$ cat src/rtl/bcd_to_signed_bin.sv
// Sequential packed-BCD (plus sign) to two's-complement converter.
// Reverse double-dabble: one right shift of {bcd, bin} per clock, 4*DIGITS shifts per conversion.
module bcd_to_signed_bin #(
    parameter int unsigned DIGITS = 3,
    parameter int unsigned WIDTH  = 8
) (
    input  logic                  clk,
    input  logic                  rst,
    input  logic                  start,
    input  logic                  sign_in,
    input  logic [4*DIGITS-1:0]   bcd_in,
    output logic                  busy,
    output logic                  done,
    output logic [WIDTH-1:0]      value_out,
    output logic                  digit_err,
    output logic                  range_err
);

    localparam int unsigned BW = 4 * DIGITS;
    localparam int unsigned CW = $clog2(BW + 1);
    localparam int unsigned XW = BW + WIDTH;
    localparam logic [XW-1:0] POS_MAX = XW'((2 ** (WIDTH - 1)) - 1);
    localparam logic [XW-1:0] NEG_MAX = XW'(2 ** (WIDTH - 1));
    localparam logic [CW-1:0] LAST    = CW'(BW - 1);

    typedef enum logic [1:0] {IDLE, SHIFT, FINISH} state_t;

    state_t           state, state_d;
    logic [BW-1:0]    bcd_reg, bcd_d;
    logic [BW-1:0]    bin_acc, bin_d;
    logic             sign_reg, sign_d;
    logic             err_pend, err_pend_d;
    logic [CW-1:0]    cnt, cnt_d;
    logic             busy_d, done_d, digit_err_d, range_err_d;
    logic [WIDTH-1:0] value_d;

    logic             in_bad;
    logic [2*BW-1:0]  sh;
    logic [XW-1:0]    mag_x;
    logic [WIDTH-1:0] mag_w, neg_w;

    // Any input nibble above 9 is not a decimal digit.
    always_comb begin
        in_bad = 1'b0;
        for (int i = 0; i < int'(DIGITS); i++) begin
            if (bcd_in[4*i +: 4] > 4'd9) in_bad = 1'b1;
        end
    end

    // One shift step with the per-nibble correction applied after the shift.
    always_comb begin
        sh = {bcd_reg, bin_acc} >> 1;
        for (int i = 0; i < int'(DIGITS); i++) begin
            if (sh[BW + 4*i + 3]) sh[BW + 4*i +: 4] = sh[BW + 4*i +: 4] - 4'd3;
        end
    end

    assign mag_x = XW'(bin_acc);
    assign mag_w = WIDTH'(bin_acc);
    assign neg_w = WIDTH'(0) - mag_w;

    always_ff @(posedge clk) begin
        if (rst) begin
            state     <= IDLE;
            bcd_reg   <= '0;
            bin_acc   <= '0;
            sign_reg  <= 1'b0;
            err_pend  <= 1'b0;
            cnt       <= '0;
            busy      <= 1'b0;
            done      <= 1'b0;
            value_out <= '0;
            digit_err <= 1'b0;
            range_err <= 1'b0;
        end else begin
            state     <= state_d;
            bcd_reg   <= bcd_d;
            bin_acc   <= bin_d;
            sign_reg  <= sign_d;
            err_pend  <= err_pend_d;
            cnt       <= cnt_d;
            busy      <= busy_d;
            done      <= done_d;
            value_out <= value_d;
            digit_err <= digit_err_d;
            range_err <= range_err_d;
        end
    end

    always_comb begin
        state_d     = state;
        bcd_d       = bcd_reg;
        bin_d       = bin_acc;
        sign_d      = sign_reg;
        err_pend_d  = err_pend;
        cnt_d       = cnt;
        busy_d      = busy;
        done_d      = 1'b0;
        value_d     = value_out;
        digit_err_d = digit_err;
        range_err_d = range_err;

        case (state)
            IDLE: begin
                if (start) begin
                    bcd_d      = bcd_in;
                    sign_d     = sign_in;
                    bin_d      = '0;
                    cnt_d      = '0;
                    busy_d     = 1'b1;
                    err_pend_d = in_bad;
                    state_d    = in_bad ? FINISH : SHIFT;
                end
            end
            SHIFT: begin
                {bcd_d, bin_d} = sh;
                cnt_d          = cnt + CW'(1);
                if (cnt == LAST) state_d = FINISH;
            end
            FINISH: begin
                done_d      = 1'b1;
                busy_d      = 1'b0;
                state_d     = IDLE;
                digit_err_d = 1'b0;
                range_err_d = 1'b0;
                value_d     = '0;
                if (err_pend) begin
                    digit_err_d = 1'b1;
                end else if ((!sign_reg && mag_x > POS_MAX) || (sign_reg && mag_x > NEG_MAX)) begin
                    range_err_d = 1'b1;
                end else begin
                    value_d = sign_reg ? neg_w : mag_w;
                end
            end
            default: state_d = IDLE;
        endcase
    end

endmodule
$ cat config.mk
export PLATFORM = ihp-sg13g2
export DESIGN_NAME = bcd_to_signed_bin
export DESIGN_NICKNAME = d
export VERILOG_FILES = /design/src/rtl/bcd_to_signed_bin.sv
export SDC_FILE = /design/constraint.sdc
export NUM_CORES = 1
export LEC_CHECK = 0
export ABC_AREA = 1
export BUFFER_PORTS_ARGS = -buffer_cell sg13g2_buf_2
export CAP_MARGIN = 20
export CORE_ASPECT_RATIO = 1.1
export CORE_MARGIN = 22
export CORE_UTILIZATION = 57
export DETAILED_ROUTE_END_ITERATION = 12
export PLACE_DENSITY_LB_ADDON = 0.05
export SLEW_MARGIN = 20
export SYNTH_ARGS = -nofsm -noshare
export SYNTH_HDL_FRONTEND = slang
export SYNTH_SLANG_ARGS = --single-unit
$ cat constraint.sdc
create_clock -name clk -period 1.48 [get_ports clk]
set_input_delay 0.074 -clock clk [delete_from_list [all_inputs] [get_ports clk]]
set_output_delay 0.074 -clock clk [all_outputs]
set_load 0.05 [all_outputs]
======== Yosys cells after proc, flatten, opt, wreduce, memory -nomap -nowiden ========
Cells that the tools add are included.
cells by class
  $add $sub $neg .......................... 4
  order comparisons ....................... 5
  equal/unequal tests ..................... 5
  multiplexer cells ....................... 24
  reductions and logical operators ........ 11
operators with widths
  cell                                                                               number
  12-bit case mux with 2 select lines                                                2
  12-bit two-way mux                                                                 2
  8-bit two-way mux                                                                  3
  12-bit by 7-bit greater-than comparator with 1-bit output (second input constant)  1
  12-bit by 8-bit greater-than comparator with 1-bit output (second input constant)  1
  4-bit greater-than comparator (second input constant)                              3
  4-bit two-way mux                                                                  3
  1-bit two-way mux                                                                  8
  4-bit case mux with 2 select lines                                                 1
  2-bit AND reduction                                                                4
  1-bit by 8-bit subtractor with 8-bit output (first input constant)                 1
  4-bit by 2-bit subtractor with 4-bit output (second input constant)                2
  2-bit two-way mux                                                                  3
  4-bit by 1-bit adder with 4-bit output (second input constant)                     1
  4-bit equality test (second input constant)                                        1
  2-bit inequality test (second input constant)                                      2
  2-bit case mux with 2 select lines                                                 1
  2-bit nonzero test                                                                 2
  2-bit by 1-bit equality test with 1-bit output (second input constant)             1
  2-bit equality test (second input constant)                                        1
  1-bit logical AND                                                                  2
  2-bit zero test                                                                    1
  1-bit case mux with 2 select lines                                                 1
  1-bit zero test                                                                    1
  1-bit logical OR                                                                   1
word-level totals
  bits in registers ....................... 44
  word-level logic and storage cells ...... 60

======== Logic depth before layout (Yosys ltp) ========
Gate-level depths: netlist of run 1.
  depth after elaboration ................. 7
  mapped depth ............................ 9

======== Worst setup path after synthesis of run 1 ========
OpenSTA, ideal clock, no wires.
  path kind ............................... reg2reg
  start point ............................. register bin_acc[0]
  end point ............................... register value_out[0]
  library setup time ...................... 0.119 ns
  data arrival time ....................... 0.927 ns
  setup slack ............................. 0.434 ns
  stages on the path, launching flop included .. 10
  path buffers ............................ 0
  path through ............................ dfrbpq_1 nor2_2 nand3_1 nor3_2 nand3_1 nand2_1 nand2_2 nor2b_2 nand2_1 nand2_1
on the way
  word-level cells in the longest chain between the ends .. 5
ends and longest elaborated chain
  item                                                                                                                                           line  source
  start: declaration                                                                                                                             30    logic [BW-1:0] bin_acc, bin_d;
  start signal: assignment                                                                                                                       78    bin_acc <= bin_d;
  12-bit by 7-bit greater-than comparator with 1-bit output / 12-bit by 8-bit greater-than comparator with 1-bit output (equally long branches)  129   end else if ((!sign_reg && mag_x > POS_MAX) || (sign_reg && mag_x > NEG_MAX)) begin
  1-bit logical AND                                                                                                                              129
  1-bit logical OR                                                                                                                               129
  8-bit two-way mux (*)                                                                                                                          129
  8-bit two-way mux (*)                                                                                                                          127   if (err_pend) begin
  end signal: assignment                                                                                                                         84    value_out <= value_d;
  end: declaration                                                                                                                               14    output logic [WIDTH-1:0] value_out,
Every way passes the cells marked *; elsewhere a longest branch is shown, timed or not.
A chain may end at the register's enable or synchronous reset.

======== Worst setup path in the final report of run 1 ========
  start point ............................. register bin_acc[0]
  end point ............................... register value_out[4]
The elaborated chain is that of the path after synthesis.

==> flow_summary.ini, run 1 <==
[pwr]
design_power_total_uw = 2360
pwr-share-clk = 0.207
leakage_uw = 0.131
cellPowerDensity_mw_per_mm2 = 501
p_sw_uw = 409
swShare = 0.173
ir_drop_v = 0.00567
power_frac_comb = 0.080
share_seq_of_total_power = 0.714
internal_power_uw = 1960

[die]
start_util = 0.603
die_w_um = 124
core_mm2 = 0.00659
rows = 22
ios = 28
die_h_um = 132
dieArea_mm2 = 0.0163
taps = 0

[clock_tree]
clk_pin_slew_ns = 0.05
ctsRootBufferMaster = buf_4
numCtsBuffers = 9
htreeDepth = 3
clockBufferDepth = 2
insertion_delay_ns = 0.23
cts_setup_buffers = 0
post_cts_resized = 0
cts_tree = done
clock-sinks = 44
hold_buffers = 0

[timing]
rsz0062_at_grt = false
tightest_slew_ns = 0.228
worst_slack_ns = 0.219
fin_crit_sh = 0.852
drv_fanout = 0
relSlewSlack = 0.909
setup_viol = 0
fmax_mhz = 793
finalHoldViolations = 0
layout_min_cycle_time_ns = 1.26
setup_tns_ns = 0
whs_ns = 0.0571
slew_viol_final = 0
skew_ns = 0.00569

[detailed_routing]
via_per_inst = 5.50
antenna_left = 0
initialDrtViolationCount = 63
vias = 1930
drt-total-wl_um = 7030
firstDrtPassIters = 4
drt-wirelength-per-cell_um = 20.0
drc = 0

[global_routing]
grt_pass1_wl_um = 11300
overflow = 0
grt.total_usage = 0.0621
antenna_found_initial = 0
grt_pass1_vias = 1914
grt_max_degree = 9

[outcome]
outcome = finished clean

[critical_path]
setup.reg_to_reg.worst_slack_ns = 0.22
critPathKind = reg -> reg
critPathCaptureType = register
required_ns = 1.58
r2r-start = bin_acc[0]
cp_max_fo = 8
cp-start-kind = register
worstSetupStartpoint = bin_acc[0]
worstPathArrival_ns = 1.37

[place]
dp_worst_setup_slack_ns = 0.247
dp.cells = 338
io_buffers = 27
dpl.hpwl_um = 5580
place_congestion = 0.488

[synth]
synthCells = 263
synth_top_area_cell = dfrbpq_1
yosys_warnings = 1
netlist_area_mm2 = 0.00397
synthTopCellsByArea = dfrbpq_1 (54%), nand2_1 (8.0%), a21oi_1 (6.4%), nor2_1 (5.7%), o21ai_1 (5.0%)
ys_seq_area_frac = 0.543
synth.top_cell.area_share = 0.543
synth_cell_type_count = 22
synth.avg_cell_area_um2 = 15.1
synth-seq-cells = 44

[worst_hold_path]
min_from = sign_in
hp-class = in -> reg

[finish]
areaGrowthSynthToFinish_pct = 18.8
drive_above_1_share = 0.120
fin_cells = 351
nets = 365
diodes = 0
fill_cells = 345

[job]
drv_cap = 0
[path summary, 6_finish.rpt]
kind	end	depth (start not counted)
worst min-delay path	sign_reg	3
worst max-delay path	value_out[4]	9
worst min register to register	value_out[0]	2
worst max register to register	value_out[4]	9
[synthesized netlist by cell type]
library cell and n:
a21oi_1 28, buf_1 9, nand2b_1 3, nor2b_2 1, xnor2_1 2, o21ai_1 22, a22oi_1 14, nand2_2 1
nor2b_1 9, nor2_1 31, nand2_1 44, and3_1 1, nor2_2 3, and2_1 1, inv_1 25, dfrbpq_1 44
nor4_1 4, nor3_1 9, a221oi_1 2, tiehi 1, nor3_2 1, nand3_1 8
[metal layers]
| metal | wire (µm) | track usage |
|---|---|---|
| Metal5 | 0 | 0 |
| Metal4 | 303 | 0 |
| Metal2 | 3760 | 0.159 |
| Metal3 | 2970 | 0.0975 |
[power by group through the flow]
stage	registers (µW)	clock network, µW	logic [µW]
global route	1690	542	212
CTS	1690	500	186
floorplan	1710	0	117
finish	1690	488	188
detailed placement	1710	0	184
global placement	1710	0	182
[cells by family after synthesis]
| group | after synthesis | synth area share |
|---|---|---|
| buffers and inverters | 34 | 0.0507 |
| flip-flops | 44 | 0.543 |
| other | 1 | 0.00183 |
| AND/OR/NAND/NOR | 116 | 0.238 |
| XOR/XNOR | 2 | 0.00731 |
| AO/OA/AOI/OAI | 66 | 0.160 |
[worst max-delay path, cell delays in order, from the launching register on]
cell,delay (ns)
dfrbpq_1,0.22
nor2_2,0.11
nand3_1,0.17
nor3_2,0.14
nand3_1,0.09
nand2_1,0.06
nand2_2,0.06
nor2b_2,0.15
nand2_1,0.09
nand2_1,0.05
[cell usage in the layout (no fill, tap or decap), drive strengths merged]
| cell | Yosys | routed |
|---|---|---|
| nor3 | 10 | 10 |
| buf | 9 | 50 |
| tiehi | 1 | 44 |
| a21oi | 28 | 28 |
| a22oi | 14 | 14 |
| a221oi | 2 | 2 |
| and2 | 1 | 1 |
| nand3 | 8 | 8 |
| nand2 | 45 | 45 |
| nand2b | 3 | 3 |
| o21ai | 22 | 22 |
| xnor2 | 2 | 2 |
| and3 | 1 | 1 |
| inv | 25 | 29 |
| dfrbpq | 44 | 44 |
| nor2b | 10 | 10 |
| nor4 | 4 | 4 |
| nor2 | 34 | 34 |
[metrics by stage]
step | instance area (µm²) | util
floorplan | 4290 | -
global placement | 4570 | 0.693
detailed placement | 4570 | 0.693
CTS | 4720 | 0.717
finish | 4720 | 0.717
global route | 4720 | 0.717
[cell type report]
cell class | instances | area [µm²] | share of cell area
multi-input combinational | 184 | 1610 | 0.341
inverter | 25 | 136 | 0.0288
clock buffer | 9 | 131 | 0.0277
timing repair buffer | 41 | 347 | 0.0734
sequential | 44 | 2160 | 0.457
tie | 44 | 319 | 0.0677
clock inverter | 4 | 21.8 | 0.00461
(Power assumes the default switching activity.)
==> inputs of run 2 (changes only) <==
--- a/config.mk
+++ b/config.mk
@@ -13,6 +13,7 @@
 export CORE_UTILIZATION = 57
 export DETAILED_ROUTE_END_ITERATION = 12
 export PLACE_DENSITY_LB_ADDON = 0.05
+export REMOVE_ABC_BUFFERS = 1
 export SLEW_MARGIN = 20
 export SYNTH_ARGS = -nofsm -noshare
 export SYNTH_HDL_FRONTEND = slang
==> run 2 against run 1 <==
Effect of this change:
- non-clock buffer count is 1 higher
- clock power is 0.8% higher
- clock skew hardly changed
- sequential power hardly changed
- worst hold slack better by 0.0064 ns
- critical endpoint is now value_out[1]
- largest cell class unchanged
==> flow_summary.ini, run 2 (same netlist as run 1, synthesis figures left out) <==
[critical_path]
crit_family = simple AND/OR/NAND/NOR gates
critPathCaptureType = register
slowest_stage = dfrbpq_1
critPathKind = reg -> reg
crit_buf_inv = 0
cp-start-kind = register
cpMostUsedCell = nand2_1
worstPathArrival_ns = 1.36
cp_max_fo = 8
max_stage_delay_ns = 0.22
path_cells = nor2_2 > nand3_1 > nor3_2 > nand3_1 > nand2_1 > nand2_2 > nor2b_2 > nand2_1 > nand2_1
required_ns = 1.59

[detailed_routing]
antenna_left = 0
drt-total-wl_um = 6640
firstDrtPassIters = 4
dr_wl_metal4_um = 113
drt-wirelength-per-cell_um = 18.9
initialDrtViolationCount = 95
wl_metal2_um = 3530
wl_metal3_um = 3000
drc = 0
vias = 1904
via_per_inst = 5.41

[worst_hold_path]
hp-class = in -> reg

[die]
core_mm2 = 0.00659
die_h_um = 132
die_w_um = 124
ios = 28
dieArea_mm2 = 0.0163
taps = 0
start_util = 0.603
rows = 22

[timing]
setup_tns_ns = 0
whs_ns = 0.0634
layout_min_cycle_time_ns = 1.25
finalHoldViolations = 0
rsz0062_at_grt = false
tightest_slew_ns = 0.192
worst_slack_ns = 0.231
drv_fanout = 0
fmax_mhz = 800
fin_crit_sh = 0.844
relSlewSlack = 0.923
skew_ns = 0.00615
setup_viol = 0
slew_viol_final = 0

[pwr]
design_power_total_uw = 2370
leakage_uw = 0.139
ir_drop_v = 0.00367
cellPowerDensity_mw_per_mm2 = 501

[clock_tree]
cts_setup_buffers = 0
htreeDepth = 3
clockBufferDepth = 2
post_cts_resized = 0
hold_buffers = 0
cts_tree = done
clock-sinks = 44
insertion_delay_ns = 0.23
clk_pin_slew_ns = 0.04
ctsRootBufferMaster = buf_4
numCtsBuffers = 9

[global_routing]
grt_pass1_vias = 1976
overflow = 0
grt.total_usage = 0.0594
grt_max_degree = 9
grt_pass1_wl_um = 11100
antenna_found_initial = 0

[place]
dpl.hpwl_um = 5210
dp.cells = 339
place_congestion = 0.514
io_buffers = 27
dp_worst_setup_slack_ns = 0.249

[outcome]
outcome = finished clean

[finish]
mostFrequentLayoutCells = nand2_1 (44), dfrbpq_1 (44), tiehi (44)
nets = 366
drive_above_1_share = 0.119
fin_cells = 352
areaGrowthSynthToFinish_pct = 18.9
diodes = 0

[job]
drv_cap = 0
[run 2: cell types whose count changed in the layout (fill, tap and decap cells not counted), sizes merged]
cell  before  now
buf       50   51
[run 2: stage by stage]
step	util	cell area, µm²
floorplan	-	4220
global placement	0.694	4570
detailed placement	0.694	4570
CTS	0.718	4730
global route	0.718	4730
finish	0.718	4730
[run 2: power by group]
part           internal, µW  switching, µW
clock                   231            260
combinational          60.1            127
sequential             1660           24.0
total                  1960            411
[run 2: per-layer routing]
| layer | track usage | share of wire | vias to the layer above |
|---|---|---|---|
| Metal1 | - | - | 1044 |
| Metal3 | 0.0956 | 0.45 | 27 |
| Metal2 | 0.149 | 0.53 | 833 |
| Metal4 | 0 | 0.017 | 0 |
| Metal5 | 0 | 0 | - |
[run 2: final cells by class]
| class | instances | area (µm²) |
|---|---|---|
| inverters | 25 | 136 |
| multi-input cells | 184 | 1610 |
| fillers | 306 | 1860 |
| flip-flops and latches | 44 | 2160 |
| tie cells | 44 | 319 |
| repair buffers | 42 | 354 |
| clock buffers | 9 | 131 |
| clock inverters | 4 | 21.8 |
[run 2: final timing paths]
check,start,to,slack [ns],cells past startpoint
max,bin_acc[0],value_out[1],0.23,9
min,start,busy,0.06,3
max reg2reg,bin_acc[0],value_out[1],0.23,9
min reg2reg,cnt[3],cnt[3],0.29,1
[run 2: tightest hold or removal path, stage by stage]
cell and delay [ns]:
buf_2 0.07, a21oi_1 0.09, nor2b_1 0.03
==> inputs of run 3 (changes only) <==
--- a/config.mk
+++ b/config.mk
@@ -5,12 +5,12 @@
 export SDC_FILE = /design/constraint.sdc
 export NUM_CORES = 1
 export LEC_CHECK = 0
-export ABC_AREA = 1
+export ABC_AREA = 0
 export BUFFER_PORTS_ARGS = -buffer_cell sg13g2_buf_2
 export CAP_MARGIN = 20
 export CORE_ASPECT_RATIO = 1.1
 export CORE_MARGIN = 22
-export CORE_UTILIZATION = 57
+export CORE_UTILIZATION = 52
 export DETAILED_ROUTE_END_ITERATION = 12
 export PLACE_DENSITY_LB_ADDON = 0.05
 export REMOVE_ABC_BUFFERS = 1
==> constraint.sdc (replaced) <==
create_clock -name clk -period 1.1 [get_ports clk]
set_input_delay 0.055 -clock clk [delete_from_list [all_inputs] [get_ports clk]]
set_output_delay 0.055 -clock clk [all_outputs]
set_load 0.05 [all_outputs]
==> run 3 against run 2 <==
Effect of this change:
- final cell count shrank 2.6%
- cell area grew 3.6%
- critical path depth shrank 4
- highest routed layer unchanged
- setup slack lost 0.14 ns
- clock power grew 34%
- combinational power grew 59%
- largest cell class unchanged
- non-clock buffer count grew 15
- first-iteration DRC count grew 29%
- routed wire length grew 6.5%
==> flow_summary.ini, run 3 <==
[timing]
skew_ns = 0.00415
worst_slack_ns = 0.0918
rsz0062_at_grt = false
finalHoldViolations = 0
relSlewSlack = 0.899
slew_viol_final = 0
tightest_slew_ns = 0.253
whs_ns = 0.0173
setup_viol = 0
drv_fanout = 0
fmax_mhz = 992
layout_min_cycle_time_ns = 1.01
setup_tns_ns = 0
fin_crit_sh = 0.917

[synth]
synth.avg_cell_area_um2 = 16.6
synth_top_area_cell = dfrbpq_1
synth_cell_type_count = 34
netlist_area_mm2 = 0.00407
synth-seq-cells = 44
synthTopCellsByArea = dfrbpq_1 (53%), o21ai_1 (7.8%), nor2_1 (6.8%), a22oi_1 (5.1%), nand2_1 (3.6%)
synth_flop_cell = dfrbpq_1
yosys_warnings = 1
ys_top_cells_by_count = dfrbpq_1 (44), nor2_1 (38), o21ai_1 (35), nand2_1 (20), a22oi_1 (19)
synthCells = 245
synth.top_cell.area_share = 0.530
post-synth-top-count-cell = dfrbpq_1
ys_seq_area_frac = 0.530

[global_routing]
grt_max_degree = 9
grt_pass1_vias = 1910
top_usage_layer = Metal2
grt.total_usage = 0.0589
grt_pass1_wl_um = 11300
grt.metal4_usage = 0
grt_util_metal3 = 0.0826
antenna_found_initial = 0
grt_use_metal2 = 0.164
overflow = 0

[clock_tree]
cts_tree = done
cts_setup_buffers = 0
clock-sinks = 44
numCtsBuffers = 9
insertion_delay_ns = 0.23
clk_pin_slew_ns = 0.05
htreeDepth = 3
clockBufferDepth = 2
ctsRootBufferMaster = buf_4

[detailed_routing]
via_per_inst = 5.58
dr_wl_metal4_um = 192
drt-wirelength-per-cell_um = 20.6
wl_metal3_um = 2970
antenna_left = 0
drc = 0
vias = 1915
initialDrtViolationCount = 123
drt-total-wl_um = 7080
wl_metal2_um = 3920
firstDrtPassIters = 4

[place]
dpl_cell_area_mm2 = 0.00471
dpl.hpwl_um = 5600
dp_worst_setup_slack_ns = 0.0361
place_congestion = 0.496
io_buffers = 27

[critical_path]
timing.rr.end = bcd_reg[9]
cp-start-kind = register
required_ns = 1.19
worstPathArrival_ns = 1.10
critPathKind = reg -> reg
setup.reg_to_reg.worst_slack_ns = 0.09
r2r-start = state[0]
ff2ff_path_depth = 5
critPathCaptureType = register
cp_max_fo = 8

[die]
taps = 0
die_w_um = 128
start_util = 0.534
die_h_um = 137
rows = 24
dieArea_mm2 = 0.0176
ios = 28
core_mm2 = 0.00762

[worst_hold_path]
hp-class = in -> reg
hold_path_depth = 3
min_from = bcd_in[11]
min_to = bcd_reg[11]

[finish]
nets = 357
diodes = 0
drive_above_1_share = 0.149
areaGrowthSynthToFinish_pct = 20.3
layout_commonest_cell = tiehi
mostFrequentLayoutCells = tiehi (44), dfrbpq_1 (42), nor2_1 (38)
final_area_mm2 = 0.00490

[pwr]
ir_drop_v = 0.00512
cellPowerDensity_mw_per_mm2 = 662
leakage_uw = 0.189

[outcome]
outcome = finished clean

[job]
drv_cap = 0
run 3: cell count changes after synthesis, sizes merged, moves of 4 or more:
cell,previous run,this run
a21oi,28,7
a22oi,14,19
buf,9,15
inv,25,11
mux2,0,4
nand2,45,20
nor2,34,39
nor2b,10,2
nor3,10,5
o21ai,22,35
xor2,0,7
run 3: critical path: stages, from the launching register on:
cell      delay (ns)
dfrbpq_2        0.22
nor2_1          0.15
or2_2           0.19
buf_1           0.15
nor2_1          0.06
nor3_1          0.10
run 3: worst max-delay path by stage:
stage / from / to / slack, ns / cells past startpoint
2_1_floorplan: state[0] / cnt[3] / -0.04 / 4
3_3_place_gp: state[1] / bcd_reg[4] / 0.03 / 5
3_5_place_dp: state[0] / bcd_reg[6] / 0.04 / 5
4_1_cts: state[0] / bcd_reg[6] / 0.02 / 5
5_1_grt: bin_acc[3] / value_out[2] / 0.02 / 5
6_report: state[0] / bcd_reg[9] / 0.09 / 5
run 3: cells by family (layout without fill, tap and decap cells):
group | Yosys count | count (layout) | synth area share
muxes | 4 | 4 | 0.0178
AOI/OAI and AO/OA | 67 | 67 | 0.165
xor gates and xnor gates | 11 | 11 | 0.0393
and+or+nand+nor | 92 | 92 | 0.197
DFF | 44 | 44 | 0.530
other | 1 | 44 | 0.00178
buffers and inverters | 26 | 81 | 0.0495
run 3: through the flow:
step            util  std cells  power [µW]
2_1_floorplan      -        273        2480
3_3_place_gp   0.618        329        2600
3_5_place_dp   0.618        329        2600
4_1_cts        0.640        343        3270
5_1_grt        0.642        343        3370
6_report       0.642        343        3240
run 3: timing repair:
item	4_1_cts	5_1_grt
endpoints found under the hold margin	1	0
hold buffers	1	0
gates resized for setup	0	6
setup endpoints to repair	0	26
run 3: cell type report:
class                           instances  area [µm²]
Timing Repair Buffer                   57         494
Clock buffer                            9         131
Inverter                               11        59.9
Multi-Input combinational cell        174        1710
Sequential cell                        44        2160
Fill cell                             414        2730
Tie cell                               44         319
Clock inverter                          4        21.8
run 3: where the power goes:
group          switching (µW)  total [µW]  internal [µW]
logic                     183         298            115
registers                41.8        2290           2240
clock network             346         657            311
total                     570        3240           2670
run 3: per-layer routing:
metal / vias up / share of wire
Metal5: - / 0
Metal4: 0 / 0.027
Metal3: 41 / 0.42
Metal2: 839 / 0.55
Metal1: 1035 / -
